File: src/rtl/auto_faixa.sv
// auto_faixa -- gate sequencer and automatic range selection for a frequency counter.
//
// Runs the measurement cycle CLEAR -> WAIT -> GATE -> EVAL -> CLEAR.
// The gate opens on one tick_base and closes on the next. When the gate
// closes, the block either moves the time base one step (automatic ranging)
// or loads the display register.
//
// Parameters:
//   SEL_MAX  highest legal time-base select code (shortest gate)
//   SEL_INIT select code loaded at reset
// Ports:
//   clk_sistema_100k  system clock
//   reset_sistema     asynchronous active-low reset
//   tick_base         one-cycle pulse on each edge of the selected time base
//   estouro           one-cycle pulse on a 9999->0000 counter wrap
//   cont_3            most-significant BCD digit of the running count
//   auto_hab          1 = automatic ranging, 0 = manual select
//   sel_manual        time-base select used in manual mode
//   sel_sistema       time-base select to the clock mux (registered)
//   limp              counter clear pulse (registered)
//   hab               counter count enable / gate open (registered)
//   arm               display-register load pulse (registered)
//   faixa_ok          last loaded result is in range (registered)
//   sobre_faixa       last loaded result overflowed at SEL_MAX (registered)
module auto_faixa #(
  parameter int unsigned SEL_MAX  = 5,
  parameter int unsigned SEL_INIT = 5
) (
  input  logic       clk_sistema_100k,
  input  logic       reset_sistema,
  input  logic       tick_base,
  input  logic       estouro,
  input  logic [3:0] cont_3,
  input  logic       auto_hab,
  input  logic [2:0] sel_manual,
  output logic [2:0] sel_sistema,
  output logic       limp,
  output logic       hab,
  output logic       arm,
  output logic       faixa_ok,
  output logic       sobre_faixa
);

  localparam logic [2:0] SEL_MAX_C  = 3'(SEL_MAX);
  localparam logic [2:0] SEL_INIT_C = 3'(SEL_INIT);

  typedef enum logic [1:0] {
    CLEAR = 2'd0,
    WAIT  = 2'd1,
    GATE  = 2'd2,
    EVAL  = 2'd3
  } state_t;

  state_t     state_q, state_d;
  logic       sticky_q, sticky_d;
  logic [2:0] sel_d;
  logic       limp_d, hab_d, arm_d, ok_d, sobre_d;
  logic       ovf;

  always_ff @(posedge clk_sistema_100k or negedge reset_sistema) begin
    if (!reset_sistema) begin
      state_q     <= CLEAR;
      sticky_q    <= 1'b0;
      sel_sistema <= SEL_INIT_C;
      limp        <= 1'b0;
      hab         <= 1'b0;
      arm         <= 1'b0;
      faixa_ok    <= 1'b0;
      sobre_faixa <= 1'b0;
    end else begin
      state_q     <= state_d;
      sticky_q    <= sticky_d;
      sel_sistema <= sel_d;
      limp        <= limp_d;
      hab         <= hab_d;
      arm         <= arm_d;
      faixa_ok    <= ok_d;
      sobre_faixa <= sobre_d;
    end
  end

  // Every output is registered, so each one is computed on the transition
  // into the state where it must be visible: the EVAL decision is taken on
  // the closing tick, and hab rises on the opening tick.
  always_comb begin
    state_d  = state_q;
    sticky_d = sticky_q;
    sel_d    = sel_sistema;
    limp_d   = 1'b0;
    hab_d    = 1'b0;
    arm_d    = 1'b0;
    ok_d     = faixa_ok;
    sobre_d  = sobre_faixa;
    // An estouro that arrives together with the closing tick still counts.
    ovf      = sticky_q | estouro;

    case (state_q)
      CLEAR: begin
        sticky_d = 1'b0;
        // CLEAR held by reset has limp=0. It spends one extra cycle here so
        // that the first cycle after release is a CLEAR with limp=1.
        if (!limp) begin
          limp_d = 1'b1;
        end else begin
          state_d = WAIT;
          if (!auto_hab)
            sel_d = (sel_manual > SEL_MAX_C) ? SEL_MAX_C : sel_manual;
        end
      end

      WAIT: begin
        if (tick_base) begin
          state_d = GATE;
          hab_d   = 1'b1;
        end
      end

      GATE: begin
        if (estouro)
          sticky_d = 1'b1;
        if (!tick_base) begin
          hab_d = 1'b1;
        end else begin
          state_d = EVAL;
          if (auto_hab) begin
            if (ovf) begin
              if (sel_sistema < SEL_MAX_C) begin
                sel_d = sel_sistema + 3'd1;
              end else begin
                arm_d   = 1'b1;
                ok_d    = 1'b0;
                sobre_d = 1'b1;
              end
            end else if (cont_3 == 4'd0 && sel_sistema != 3'd0) begin
              sel_d = sel_sistema - 3'd1;
            end else begin
              arm_d   = 1'b1;
              ok_d    = 1'b1;
              sobre_d = 1'b0;
            end
          end else begin
            arm_d   = 1'b1;
            ok_d    = !ovf;
            sobre_d = ovf;
          end
        end
      end

      EVAL: begin
        state_d  = CLEAR;
        limp_d   = 1'b1;
        sticky_d = 1'b0;
      end

      default: state_d = CLEAR;
    endcase
  end

endmodule

File: config.mk
export PLATFORM = ihp-sg13g2
export DESIGN_NAME = auto_faixa
export DESIGN_NICKNAME = d
export VERILOG_FILES = /design/src/rtl/auto_faixa.sv
export SDC_FILE = /design/constraint.sdc
export NUM_CORES = 1
export LEC_CHECK = 0
export BUFFER_PORTS_ARGS = -buffer_cell sg13g2_buf_2
export CAP_MARGIN = 5
export CORE_AREA = 20 20 83 86
export CTS_BUF_LIST = sg13g2_buf_16
export CTS_CLUSTER_DIAMETER = 50
export CTS_CLUSTER_SIZE = 4
export DETAILED_ROUTE_END_ITERATION = 10
export DIE_AREA = 0 0 103 106
export SETUP_SLACK_MARGIN = 0.4
export SLEW_MARGIN = 5
export SYNTH_ARGS = -nofsm -noshare
export SYNTH_HDL_FRONTEND = slang
export SYNTH_SLANG_ARGS = --single-unit
File: constraint.sdc
create_clock -name clk_sistema_100k -period 0.9 [get_ports clk_sistema_100k]
set_input_delay 0.045 -clock clk_sistema_100k [delete_from_list [all_inputs] [get_ports clk_sistema_100k]]
set_output_delay 0.045 -clock clk_sistema_100k [all_outputs]
set_load 0.02 [all_outputs]
* After elaboration in Yosys (flattened, before gate mapping)
Cells that the tools add are included.
Word-level totals: flip-flop bits (word level) 11, input bits 12, output and inout bits 8, word-level logic and storage cells 72
Operators by class: $add $sub $neg 2, order comparisons 2, eq/ne operators 13, mux-type cells 34, bitwise gates (word level) 1, reduce and logical (&&, ||, !) cells 12
Operator list (number):
- two-way mux 3 bit | 8
- two-way mux 1 bit | 18
- != test 2 bit, second input constant | 6
- != test 3 bit, second input constant | 4
- case mux 2 bit (4 select lines) | 1
- AND reduction 7 bit | 1
- two-way mux 2 bit | 3
- case mux 1 bit (2 select lines) | 3
- case mux 3 bit (2 select lines) | 1
- == test 2 bit, second input constant | 2
- logical NOT 4 bit | 1
- AND reduction 4 bit | 1
- nonzero test 2 bit | 2
- adder 3 x 1 -> 3 bit, second input constant | 1
- > comparator 3 bit, second input constant | 1
- < comparator 3 bit, second input constant | 1
- AND reduction 3 bit | 1
- nonzero test 3 bit | 1
- subtractor 3 x 1 -> 3 bit, second input constant | 1
- == test 2 x 1 -> 1 bit, second input constant | 1
- logical NOT 2 bit | 1
- AND reduction 2 bit | 1
- OR reduction 2 bit | 1
- logical AND 1 bit | 1
- other kinds (2) | 2

* Logic depth before layout (Yosys ltp)
Gate-level depths: netlist (run 1).
depth in word-level cells 7, gate-level depth with buffers 6

* Worst setup path before layout (run 1)
Ideal clock, no wire load.
path kind reg2reg, start register sel_sistema[1], end register faixa_ok, data arrival time 0.843 ns, required time 0.781 ns, slack -0.061 ns, stages on the path, launching flop included 6, buffers on the path 0, cells stage by stage dfrbpq_1 > nand3b_1 > and4_1 > nor3_2 > nand2_2 > mux2_1
On the way: longest elaborated chain between the ends 4, elaborated cells on any way between the ends 6, those cells by class order compare: 1; eq/ne: 2; reduce/logical: 3
RTL lines:
- start, declared | line 36 | output logic [2:0] sel_sistema,
- start signal, assigned | line 73 | sel_sistema <= sel_d;
- branches (longest 3 deep; another with < comparator 3 bit)
- AND reduction 4 bit (no line) (*)
- end signal, assigned | line 77 | faixa_ok <= ok_d;
- end, declared | line 40 | output logic faixa_ok,
Every way passes the cells marked *. A chain may end at the register's enable or synchronous reset.

* Final worst setup path (run 1)
Ends and elaborated chain as after synthesis.

==> results of run 1 <==
[timing repair]
action | in CTS | in global routing
resized for setup | 19 | 8
setup buffers | 9 | 4
pin swaps | 7 | 3
gates cloned | 0 | 0
endpoints found under the hold margin | 0 | 0
endpoints found under the setup margin | 14 | 15
[power by group through the flow]
stage	Combinational, mW	Clock [mW]	Sequential, mW
finish	1.38	0.660	1.10
global route	1.49	0.686	1.12
CTS	1.21	0.661	1.09
detailed placement	0.826	0	1.09
global placement	0.815	0	1.09
floorplan	0.487	0	1.14
[worst max-delay path, cell delays in order (launching register included)]
cell      delay [ns]
dfrbpq_2        0.19
nand3b_1        0.12
and4_1          0.11
nor3_2          0.16
nand2_2         0.11
mux2_1          0.15
[cell families after synthesis]
| kind of cell | after synthesis | share of synthesized area, % |
|---|---|---|
| flops | 11 | 48.3 |
| compound gates | 17 | 15.1 |
| xor+xnor | 1 | 1.30 |
| mux | 3 | 4.88 |
| simple gates | 30 | 26.8 |
| buf+inv | 4 | 3.58 |
[flip-flops by register name (all words and copies together), names as in the netlist]
name / cells
sticky_q: 1
hab: 1
sobre_faixa: 1
arm: 1
faixa_ok: 1
state_q: 2
sel_sistema: 3
limp: 1
[final cells by class]
type                       count  area, um2
sequential                    11        552
multi-input combinational     51        564
timing repair buffer          45        552
clock buffer                   3        136
clock inverter                 1       5.44
inverter                       3       20.0
fill                         233       1950
[cell usage in the layout, fill, tap and decap left out]
master    synthesis  routed
nand2_1           3       1
a22oi_1           2       2
inv_1             3       2
nor2b_1           3       2
nor2_1            5       4
nor4_2            1       1
inv_2             0       2
dfrbpq_1         11       4
o21ai_1           8       8
xnor2_1           1       1
a21oi_1           4       3
nand2b_1          6       6
or2_2             1       1
nor2b_2           0       1
buf_1             0      17
and4_1            1       1
buf_2             0      19
nor2_2            0       1
a21oi_2           0       1
nand3b_1          2       2
or2_1             2       2
nor3_2            1       2
dfrbpq_2          0       7
buf_8             1       7
nand2b_2          1       1
a21o_1            3       3
buf_16            0       5
nand2_2           1       3
nor3_1            3       2
mux2_1            3       3
[metrics by stage]
step | hold slack (ns) | setup slack, ns | util (%) | power, mW
CTS | 0.129 | -0.0178 | 46.1 | 2.96
global route | 0.149 | -0.107 | 48.5 | 3.29
global placement | 0.255 | -0.0184 | 36.7 | 1.90
floorplan | 0.142 | -0.000227 | - | 1.63
finish | 0.134 | -0.0540 | 48.5 | 3.14
detailed placement | 0.251 | -0.0547 | 36.7 | 1.92
[per-layer routing]
layer | vias to the layer above | routed length (um) | GRT usage [%]
Metal1 | 337 | - | -
Metal3 | 16 | 1090 | 5.46
Metal2 | 258 | 1540 | 10.5
Metal4 | 0 | 93 | 0
Metal5 | - | 0 | 0
[Yosys cell counts, types with 3 or more instances]
master / count
nand2_1: 3
a21o_1: 3
nor3_1: 3
o21ai_1: 8
dfrbpq_1: 11
nand2b_1: 6
nor2_1: 5
a21oi_1: 4
mux2_1: 3
inv_1: 3
nor2b_1: 3
[worst paths after layout]
path	endpoint	slack [ns]	start	cells after the start
worst max-delay path	faixa_ok	-0.05	sel_sistema[1]	5
worst min-delay path	arm	0.13	tick_base	3
worst max register to register	faixa_ok	-0.05	sel_sistema[1]	5
worst min register to register	sobre_faixa	0.31	sobre_faixa	1
max in group asynchronous	faixa_ok	0.51	reset_sistema	2
min in group asynchronous	sel_sistema[1]	0.17	reset_sistema	1
==> impl_metrics.toml, run 1 <==
[routing]
vias_per_cell = 5.36
num_vias = 611
drt_iter0_drc = 24
drt-total-wl_um = 2720
postRouteAntennaNets = 0
firstDrtPassIters = 4
drc = 0
wl_per_cell_um = 23.9

[synth]
syn_area_mm2 = 0.00112
synth_seq_cells = 11
yosysWarnings = 1
syn_area_per_cell_um2 = 16.9
syn_nets = 78
ys_seq_area_share_pct = 48.3
synth_area_leaders = "dfrbpq_1 (48%), o21ai_1 (6.5%), mux2_1 (4.9%), nand2b_1 (4.9%), a21o_1 (3.4%)"
ys.flop_type = "dfrbpq_1"
yosysTopAreaCell = "dfrbpq_1"
post_synth_num_cell_types = 22
synth_top_area_share_pct = 48.3
synthCells = 66

[timing]
finClkSkew_ns = 0.00186
rsz0062_at_grt = "true"
fmax_mhz = 1050
max-slew-margin-rel_pct = 91.2
slew_violations = 0
fanout_violations = 0
worst_slew_pin_slew_ns = 0.220
hold_viol_final = 0
finalCritPeriodShare_pct = 106
setup_viol = 5
setup_slack_ns = -0.0540
setup_tns_ns = -0.205
finalCriticalPeriod_ns = 0.954

[placement]
io_buffers = 19
hpwl_um = 1890
place_inst = 97
place_area_mm2 = 0.00139
place.gp.congestion = 0.487

[layout]
area_growth_pct = 63.9
stdcell_area_mm2 = 0.00183
final_cells = 114
num_antenna_cells = 0
drive_above_1_share_pct = 44.7
layout.nets = 127

[clock_tree]
cts_tree = "built"
cts_root_buffer = "buf_16"
cts.sinks = 11
clk_path_buf_depth = 2
clkTransAtPathRegs_ns = 0.02
clk_latency_ns = 0.12
ctsHoldBuffers = 0
htreeDepth = 1
cts_buffers = 3

[run]
drv_cap = 0

[run_status]
violations = "negative setup slack"
status = "finished with violations"

[power]
clkPwrFrac_pct = 21.0
p_int_mw = 2.31
total_leakage_power_nw = 137
ir_drop_mv = 5.65
combPwrFrac_pct = 44.0
swShare_pct = 26.3
p_per_area_mw_per_mm2 = 1720
pwr-share-seq_pct = 35.0
switchingPower_uw = 826

[worst_hold_path]
hold_class = "primary input to flip-flop"

[floorplanning]
fp-row-count = 16
taps = 0
die_area_mm2 = 0.0109
start_util_pct = 29.6
ios = 20
die-width_um = 103
die_h_um = 106
core_mm2 = 0.00377

[critical_path]
arrival_ns = 0.96
startpoint_type = "flip-flop"
crit_path_max_fanout = 5
crit_required_ns = 0.90
endpoint_kind = "flip-flop"
worstSetupPathType = "flip-flop to flip-flop"

[grt]
grt_pass1_vias = 657
grtUsageTotal_pct = 3.81
grt_overflow = 0
grt_pass1_wl_um = 4280
grt_max_degree = 8
antenna_found_initial = 0
Note: power is estimated with default switching activity, not from simulation.
==> inputs of run 2 (changes only) <==
--- a/config.mk
+++ b/config.mk
@@ -6,13 +6,14 @@
 export NUM_CORES = 1
 export LEC_CHECK = 0
 export BUFFER_PORTS_ARGS = -buffer_cell sg13g2_buf_2
-export CAP_MARGIN = 5
+export CAP_MARGIN = 20
 export CORE_AREA = 20 20 83 86
 export CTS_BUF_LIST = sg13g2_buf_16
 export CTS_CLUSTER_DIAMETER = 50
 export CTS_CLUSTER_SIZE = 4
 export DETAILED_ROUTE_END_ITERATION = 10
 export DIE_AREA = 0 0 103 106
+export PLACE_DENSITY = 0.59
 export SETUP_SLACK_MARGIN = 0.4
 export SLEW_MARGIN = 5
 export SYNTH_ARGS = -nofsm -noshare
==> constraint.sdc (replaced) <==
create_clock -name clk_sistema_100k -period 0.9 [get_ports clk_sistema_100k]
set_input_delay 0.045 -clock clk_sistema_100k [delete_from_list [all_inputs] [get_ports clk_sistema_100k]]
set_output_delay 0.045 -clock clk_sistema_100k [all_outputs]
set_load 0.05 [all_outputs]
==> impl_metrics.toml, run 2 (synthesized netlist as in run 1, its figures left out) <==
[critical_path]
crit_required_ns = 0.90
worstSetupPathType = "flip-flop to flip-flop"
endpoint_kind = "flip-flop"
startpoint_type = "flip-flop"
crit_path_max_fanout = 4
arrival_ns = 0.91

[timing]
slew_violations = 0
fanout_violations = 0
finalCriticalPeriod_ns = 0.912
worst_slew_pin_slew_ns = 0.209
rsz0062_at_grt = "true"
setup_tns_ns = -0.0224
setup_slack_ns = -0.0118
setup_viol = 3
finalCritPeriodShare_pct = 101
fmax_mhz = 1100
finClkSkew_ns = 0.00279
max-slew-margin-rel_pct = 91.7
hold_viol_final = 0

[routing]
drt_iter0_drc = 33
top_layer_used = "Metal4"
postRouteAntennaNets = 0
vias_per_cell = 5.69
drc = 0
wl_metal2_um = 1320
drt-total-wl_um = 2560
num_vias = 609
wl_metal3_um = 1190
wl_per_cell_um = 23.9
wl_metal4_um = 44
firstDrtPassIters = 4

[floorplanning]
core_mm2 = 0.00377
start_util_pct = 29.6
die-width_um = 103
die_h_um = 106
die_area_mm2 = 0.0109
fp-row-count = 16
ios = 20
taps = 0

[grt]
grt_overflow = 0
grtUsageTotal_pct = 3.73
grt_max_degree = 8
grt_pass1_wl_um = 4200
antenna_found_initial = 0
grt_pass1_vias = 658

[layout]
drive_above_1_share_pct = 45.8
num_antenna_cells = 0
area_growth_pct = 57.7
largest_reg_flops = 3
layout_common_cells = "buf_2 (18), buf_1 (11), o21ai_1 (8), buf_8 (8)"
regMostFlops = "sel_sistema"
layout.nets = 120
final_common_cell = "buf_2"
stdcell_area_mm2 = 0.00176
largestRegisters = "sel_sistema: 3 flops, state_q: 2 flops"
fillCellCount = 235
final_cells = 107

[clock_tree]
cts_root_buffer = "buf_16"
htreeDepth = 1
clkTransAtPathRegs_ns = 0.02
clk_latency_ns = 0.12
cts.sinks = 11
cts_buffers = 3
ctsHoldBuffers = 0
clk_path_buf_depth = 2
cts_tree = "built"

[placement]
place.gp.congestion = 0.493
place_inst = 99
io_buffers = 19
place_area_mm2 = 0.00139
hpwl_um = 2010

[run]
drv_cap = 0

[power]
total_leakage_power_nw = 140
ir_drop_mv = 11.7
p_per_area_mw_per_mm2 = 1800

[run_status]
status = "finished with violations"
violations = "negative setup slack"

[worst_hold_path]
hold_class = "primary input to asynchronous set/reset pin"
run 2: path summary, 6_finish.rpt:
| kind | startpoint | endpoint | slack (ns) | depth (start not counted) |
|---|---|---|---|---|
| worst max register to register | sel_sistema[1] | sel_sistema[2] | -0.01 | 6 |
| worst min-delay path | reset_sistema | sel_sistema[0] | 0.17 | 1 |
| worst max-delay path | sel_sistema[1] | sel_sistema[2] | -0.01 | 6 |
| worst min register to register | state_q[0] | sticky_q | 0.33 | 2 |
| min in group clk_sistema_100k | tick_base | state_q[0] | 0.17 | 4 |
| max in group asynchronous | reset_sistema | faixa_ok | 0.51 | 2 |
run 2: timing repair:
item                                    CTS  global route
resized for setup                        25             8
setup buffers                             2             2
hold endpoints to repair                  0             0
endpoints found under the setup margin   17            17
pin swaps                                 4             4
run 2: stage by stage:
stage	utilization (%)	setup slack, ns	power, mW	hold WS (ns)
2_1_floorplan	-	-0.0647	1.78	0.142
3_3_place_gp	36.8	-0.0558	2.07	0.282
3_5_place_dp	36.8	-0.0656	2.10	0.291
4_1_cts	45.1	-0.0391	3.10	0.159
5_1_grt	46.6	-0.0951	3.33	0.171
6_report	46.6	-0.0118	3.17	0.165
run 2: layout make-up:
class	count	area, um2	area share (%)
clock buffers	3	136	7.73
repair buffers	38	477	27.1
inverters	3	23.6	1.34
clock inverters	1	5.44	0.309
flip-flops and latches	11	550	31.2
multi-input cells	51	568	32.3
run 2: metal layers:
layer	global-route usage (%)	vias up
Metal3	5.76	8
Metal1	-	321
Metal4	0	0
Metal2	9.75	280
Metal5	0	-
run 2: power breakdown:
part           switching [mW]  internal [mW]
clock                   0.163          0.488
combinational           0.672          0.751
sequential              0.108          0.987
run 2: worst max-delay path, stage by stage (launching register included):
cell and delay (ns):
dfrbpq_2 0.18, nand3b_1 0.10, and4_1 0.11, nor3_2 0.15, buf_2 0.12, nand2b_1 0.07, a22oi_1 0.06
==> inputs of run 3 (changes only) <==
--- a/config.mk
+++ b/config.mk
@@ -6,14 +6,13 @@
 export NUM_CORES = 1
 export LEC_CHECK = 0
 export BUFFER_PORTS_ARGS = -buffer_cell sg13g2_buf_2
-export CAP_MARGIN = 20
+export CAP_MARGIN = 30
 export CORE_AREA = 20 20 83 86
 export CTS_BUF_LIST = sg13g2_buf_16
 export CTS_CLUSTER_DIAMETER = 50
 export CTS_CLUSTER_SIZE = 4
 export DETAILED_ROUTE_END_ITERATION = 10
 export DIE_AREA = 0 0 103 106
-export PLACE_DENSITY = 0.59
 export SETUP_SLACK_MARGIN = 0.4
 export SLEW_MARGIN = 5
 export SYNTH_ARGS = -nofsm -noshare
==> impl_metrics.toml, run 3 (synthesized netlist as in run 1, its figures left out) <==
[run_status]
status = "finished with violations"
violations = "negative setup slack"

[layout]
area_growth_pct = 60.3
seq_area_um2 = 550
final_common_cell = "buf_1"
stdcell_area_mm2 = 0.00179
multi_input_area_um2 = 561
regMostFlops = "sel_sistema"
num_antenna_cells = 0
drive_above_1_share_pct = 42.6
fillCellCount = 214
largest_reg_flops = 3
largestRegisters = "sel_sistema: 3 flops, state_q: 2 flops"
layout.nets = 121
fin_util_pct = 47.4
layout_common_cells = "buf_1 (14), buf_2 (13), buf_8 (9)"

[power]
clkPwrFrac_pct = 19.9
ir_drop_mv = 6.45
pwr-share-seq_pct = 34.3
switchingPower_uw = 954
p_int_mw = 2.26
p_per_area_mw_per_mm2 = 1800
total_leakage_power_nw = 143
swShare_pct = 29.7
combPwrFrac_pct = 45.8

[floorplanning]
taps = 0
die-width_um = 103
start_util_pct = 29.6
core_mm2 = 0.00377
die_h_um = 106
die_area_mm2 = 0.0109
fp-row-count = 16
ios = 20

[routing]
vias_per_cell = 5.44
postRouteAntennaNets = 0
firstDrtPassIters = 4
drt_iter0_drc = 44
wl_metal2_um = 1500
drc = 0
wl_per_cell_um = 24.1
wl_metal4_um = 16
num_vias = 587
drt-total-wl_um = 2600
wl_metal3_um = 1080

[timing]
finClkSkew_ns = 0.000469
slew_violations = 0
finalCritPeriodShare_pct = 107
setup_tns_ns = -0.146
max-slew-margin-rel_pct = 92.3
rsz0062_at_grt = "true"
setup_slack_ns = -0.0669
fmax_mhz = 1030
hold_viol_final = 0
setup_viol = 5
finalCriticalPeriod_ns = 0.967
worst_slew_pin_slew_ns = 0.193
fanout_violations = 0
holdWs_ns = 0.163

[critical_path]
crit_path_max_fanout = 3
reg2reg_depth = 7
crit_required_ns = 0.89
endpoint_kind = "flip-flop"
startpoint_type = "flip-flop"
worstSetupPathType = "flip-flop to flip-flop"
regToRegSetupSlack_ns = -0.07
arrival_ns = 0.96
cp-startpoint = "sel_sistema[0]"
r2r_start = "sel_sistema[0]"
r2r-end = "sel_sistema[2]"

[grt]
grt_overflow = 0
grt_max_degree = 8
grt_pass1_vias = 614
grtUsageTotal_pct = 3.48
grt_pass1_wl_um = 3980
antenna_found_initial = 0

[placement]
hpwl_um = 1900
place.gp.congestion = 0.526
place_area_mm2 = 0.00138
io_buffers = 19

[clock_tree]
clk_latency_ns = 0.12
cts_root_buffer = "buf_16"
htreeDepth = 1
cts_tree = "built"
ctsHoldBuffers = 0
cts_buffers = 3
clk_path_buf_depth = 2
cts.sinks = 11
clkTransAtPathRegs_ns = 0.02

[worst_hold_path]
holdCritStartpoint = "tick_base"
holdPathEnd = "state_q[0]"
hold_class = "primary input to flip-flop"
hold_depth = 4

[run]
drv_cap = 0
[run 3: power groups by stage]
stage	clock network, mW	registers, mW	logic [mW]
2_1_floorplan	0	1.26	0.519
5_1_grt	0.669	1.12	1.57
6_report	0.639	1.10	1.47
4_1_cts	0.648	1.09	1.29
3_5_place_dp	0	1.07	0.993
3_3_place_gp	0	1.06	0.982
[run 3: routing by layer]
metal   vias up  global-route usage, %  part of all wire (%)
Metal5        -                      0                     0
Metal4        0                      0                  0.62
Metal3        6                   5.10                    42
Metal2      259                   9.47                    58
Metal1      322                      -                     -
[run 3: critical path: stages, from the launching register on]
cell and delay, ns:
dfrbpq_2 0.18, buf_2 0.08, buf_8 0.08, nand2b_1 0.08, mux2_1 0.14, a21oi_1 0.11, nand2b_1 0.10, a22oi_1 0.08
[run 3: final cells by class]
cell class	count	area share (%)
clock buffers	3	7.61
clock inverters	1	0.304
inverters	3	1.72
multi-input cells	51	31.3
flip-flops and latches	11	30.7
repair buffers	39	28.3
[run 3: repair_timing]
action,CTS,global route
endpoints found under the hold margin,0,0
endpoints found under the setup margin,17,18
resized for setup,22,11
pin swaps,9,0
setup buffers,5,2
[run 3: worst max-delay path by stage]
stage	to	slack, ns	cells after the start
after floorplan	faixa_ok	-0.06	5
after global placement	sobre_faixa	-0.01	5
after detailed placement	sobre_faixa	-0.03	5
after CTS	faixa_ok	-0.02	5
after global routing	sel_sistema[2]	-0.14	6
final	sel_sistema[2]	-0.07	7
[run 3: per-stage QoR]
stage | setup slack, ns | power [mW] | std cells
3_5_place_dp | -0.0304 | 2.06 | 97
5_1_grt | -0.136 | 3.36 | 108
2_1_floorplan | -0.0647 | 1.78 | 66
3_3_place_gp | -0.0143 | 2.04 | 97
6_report | -0.0669 | 3.21 | 108
4_1_cts | -0.0238 | 3.03 | 106
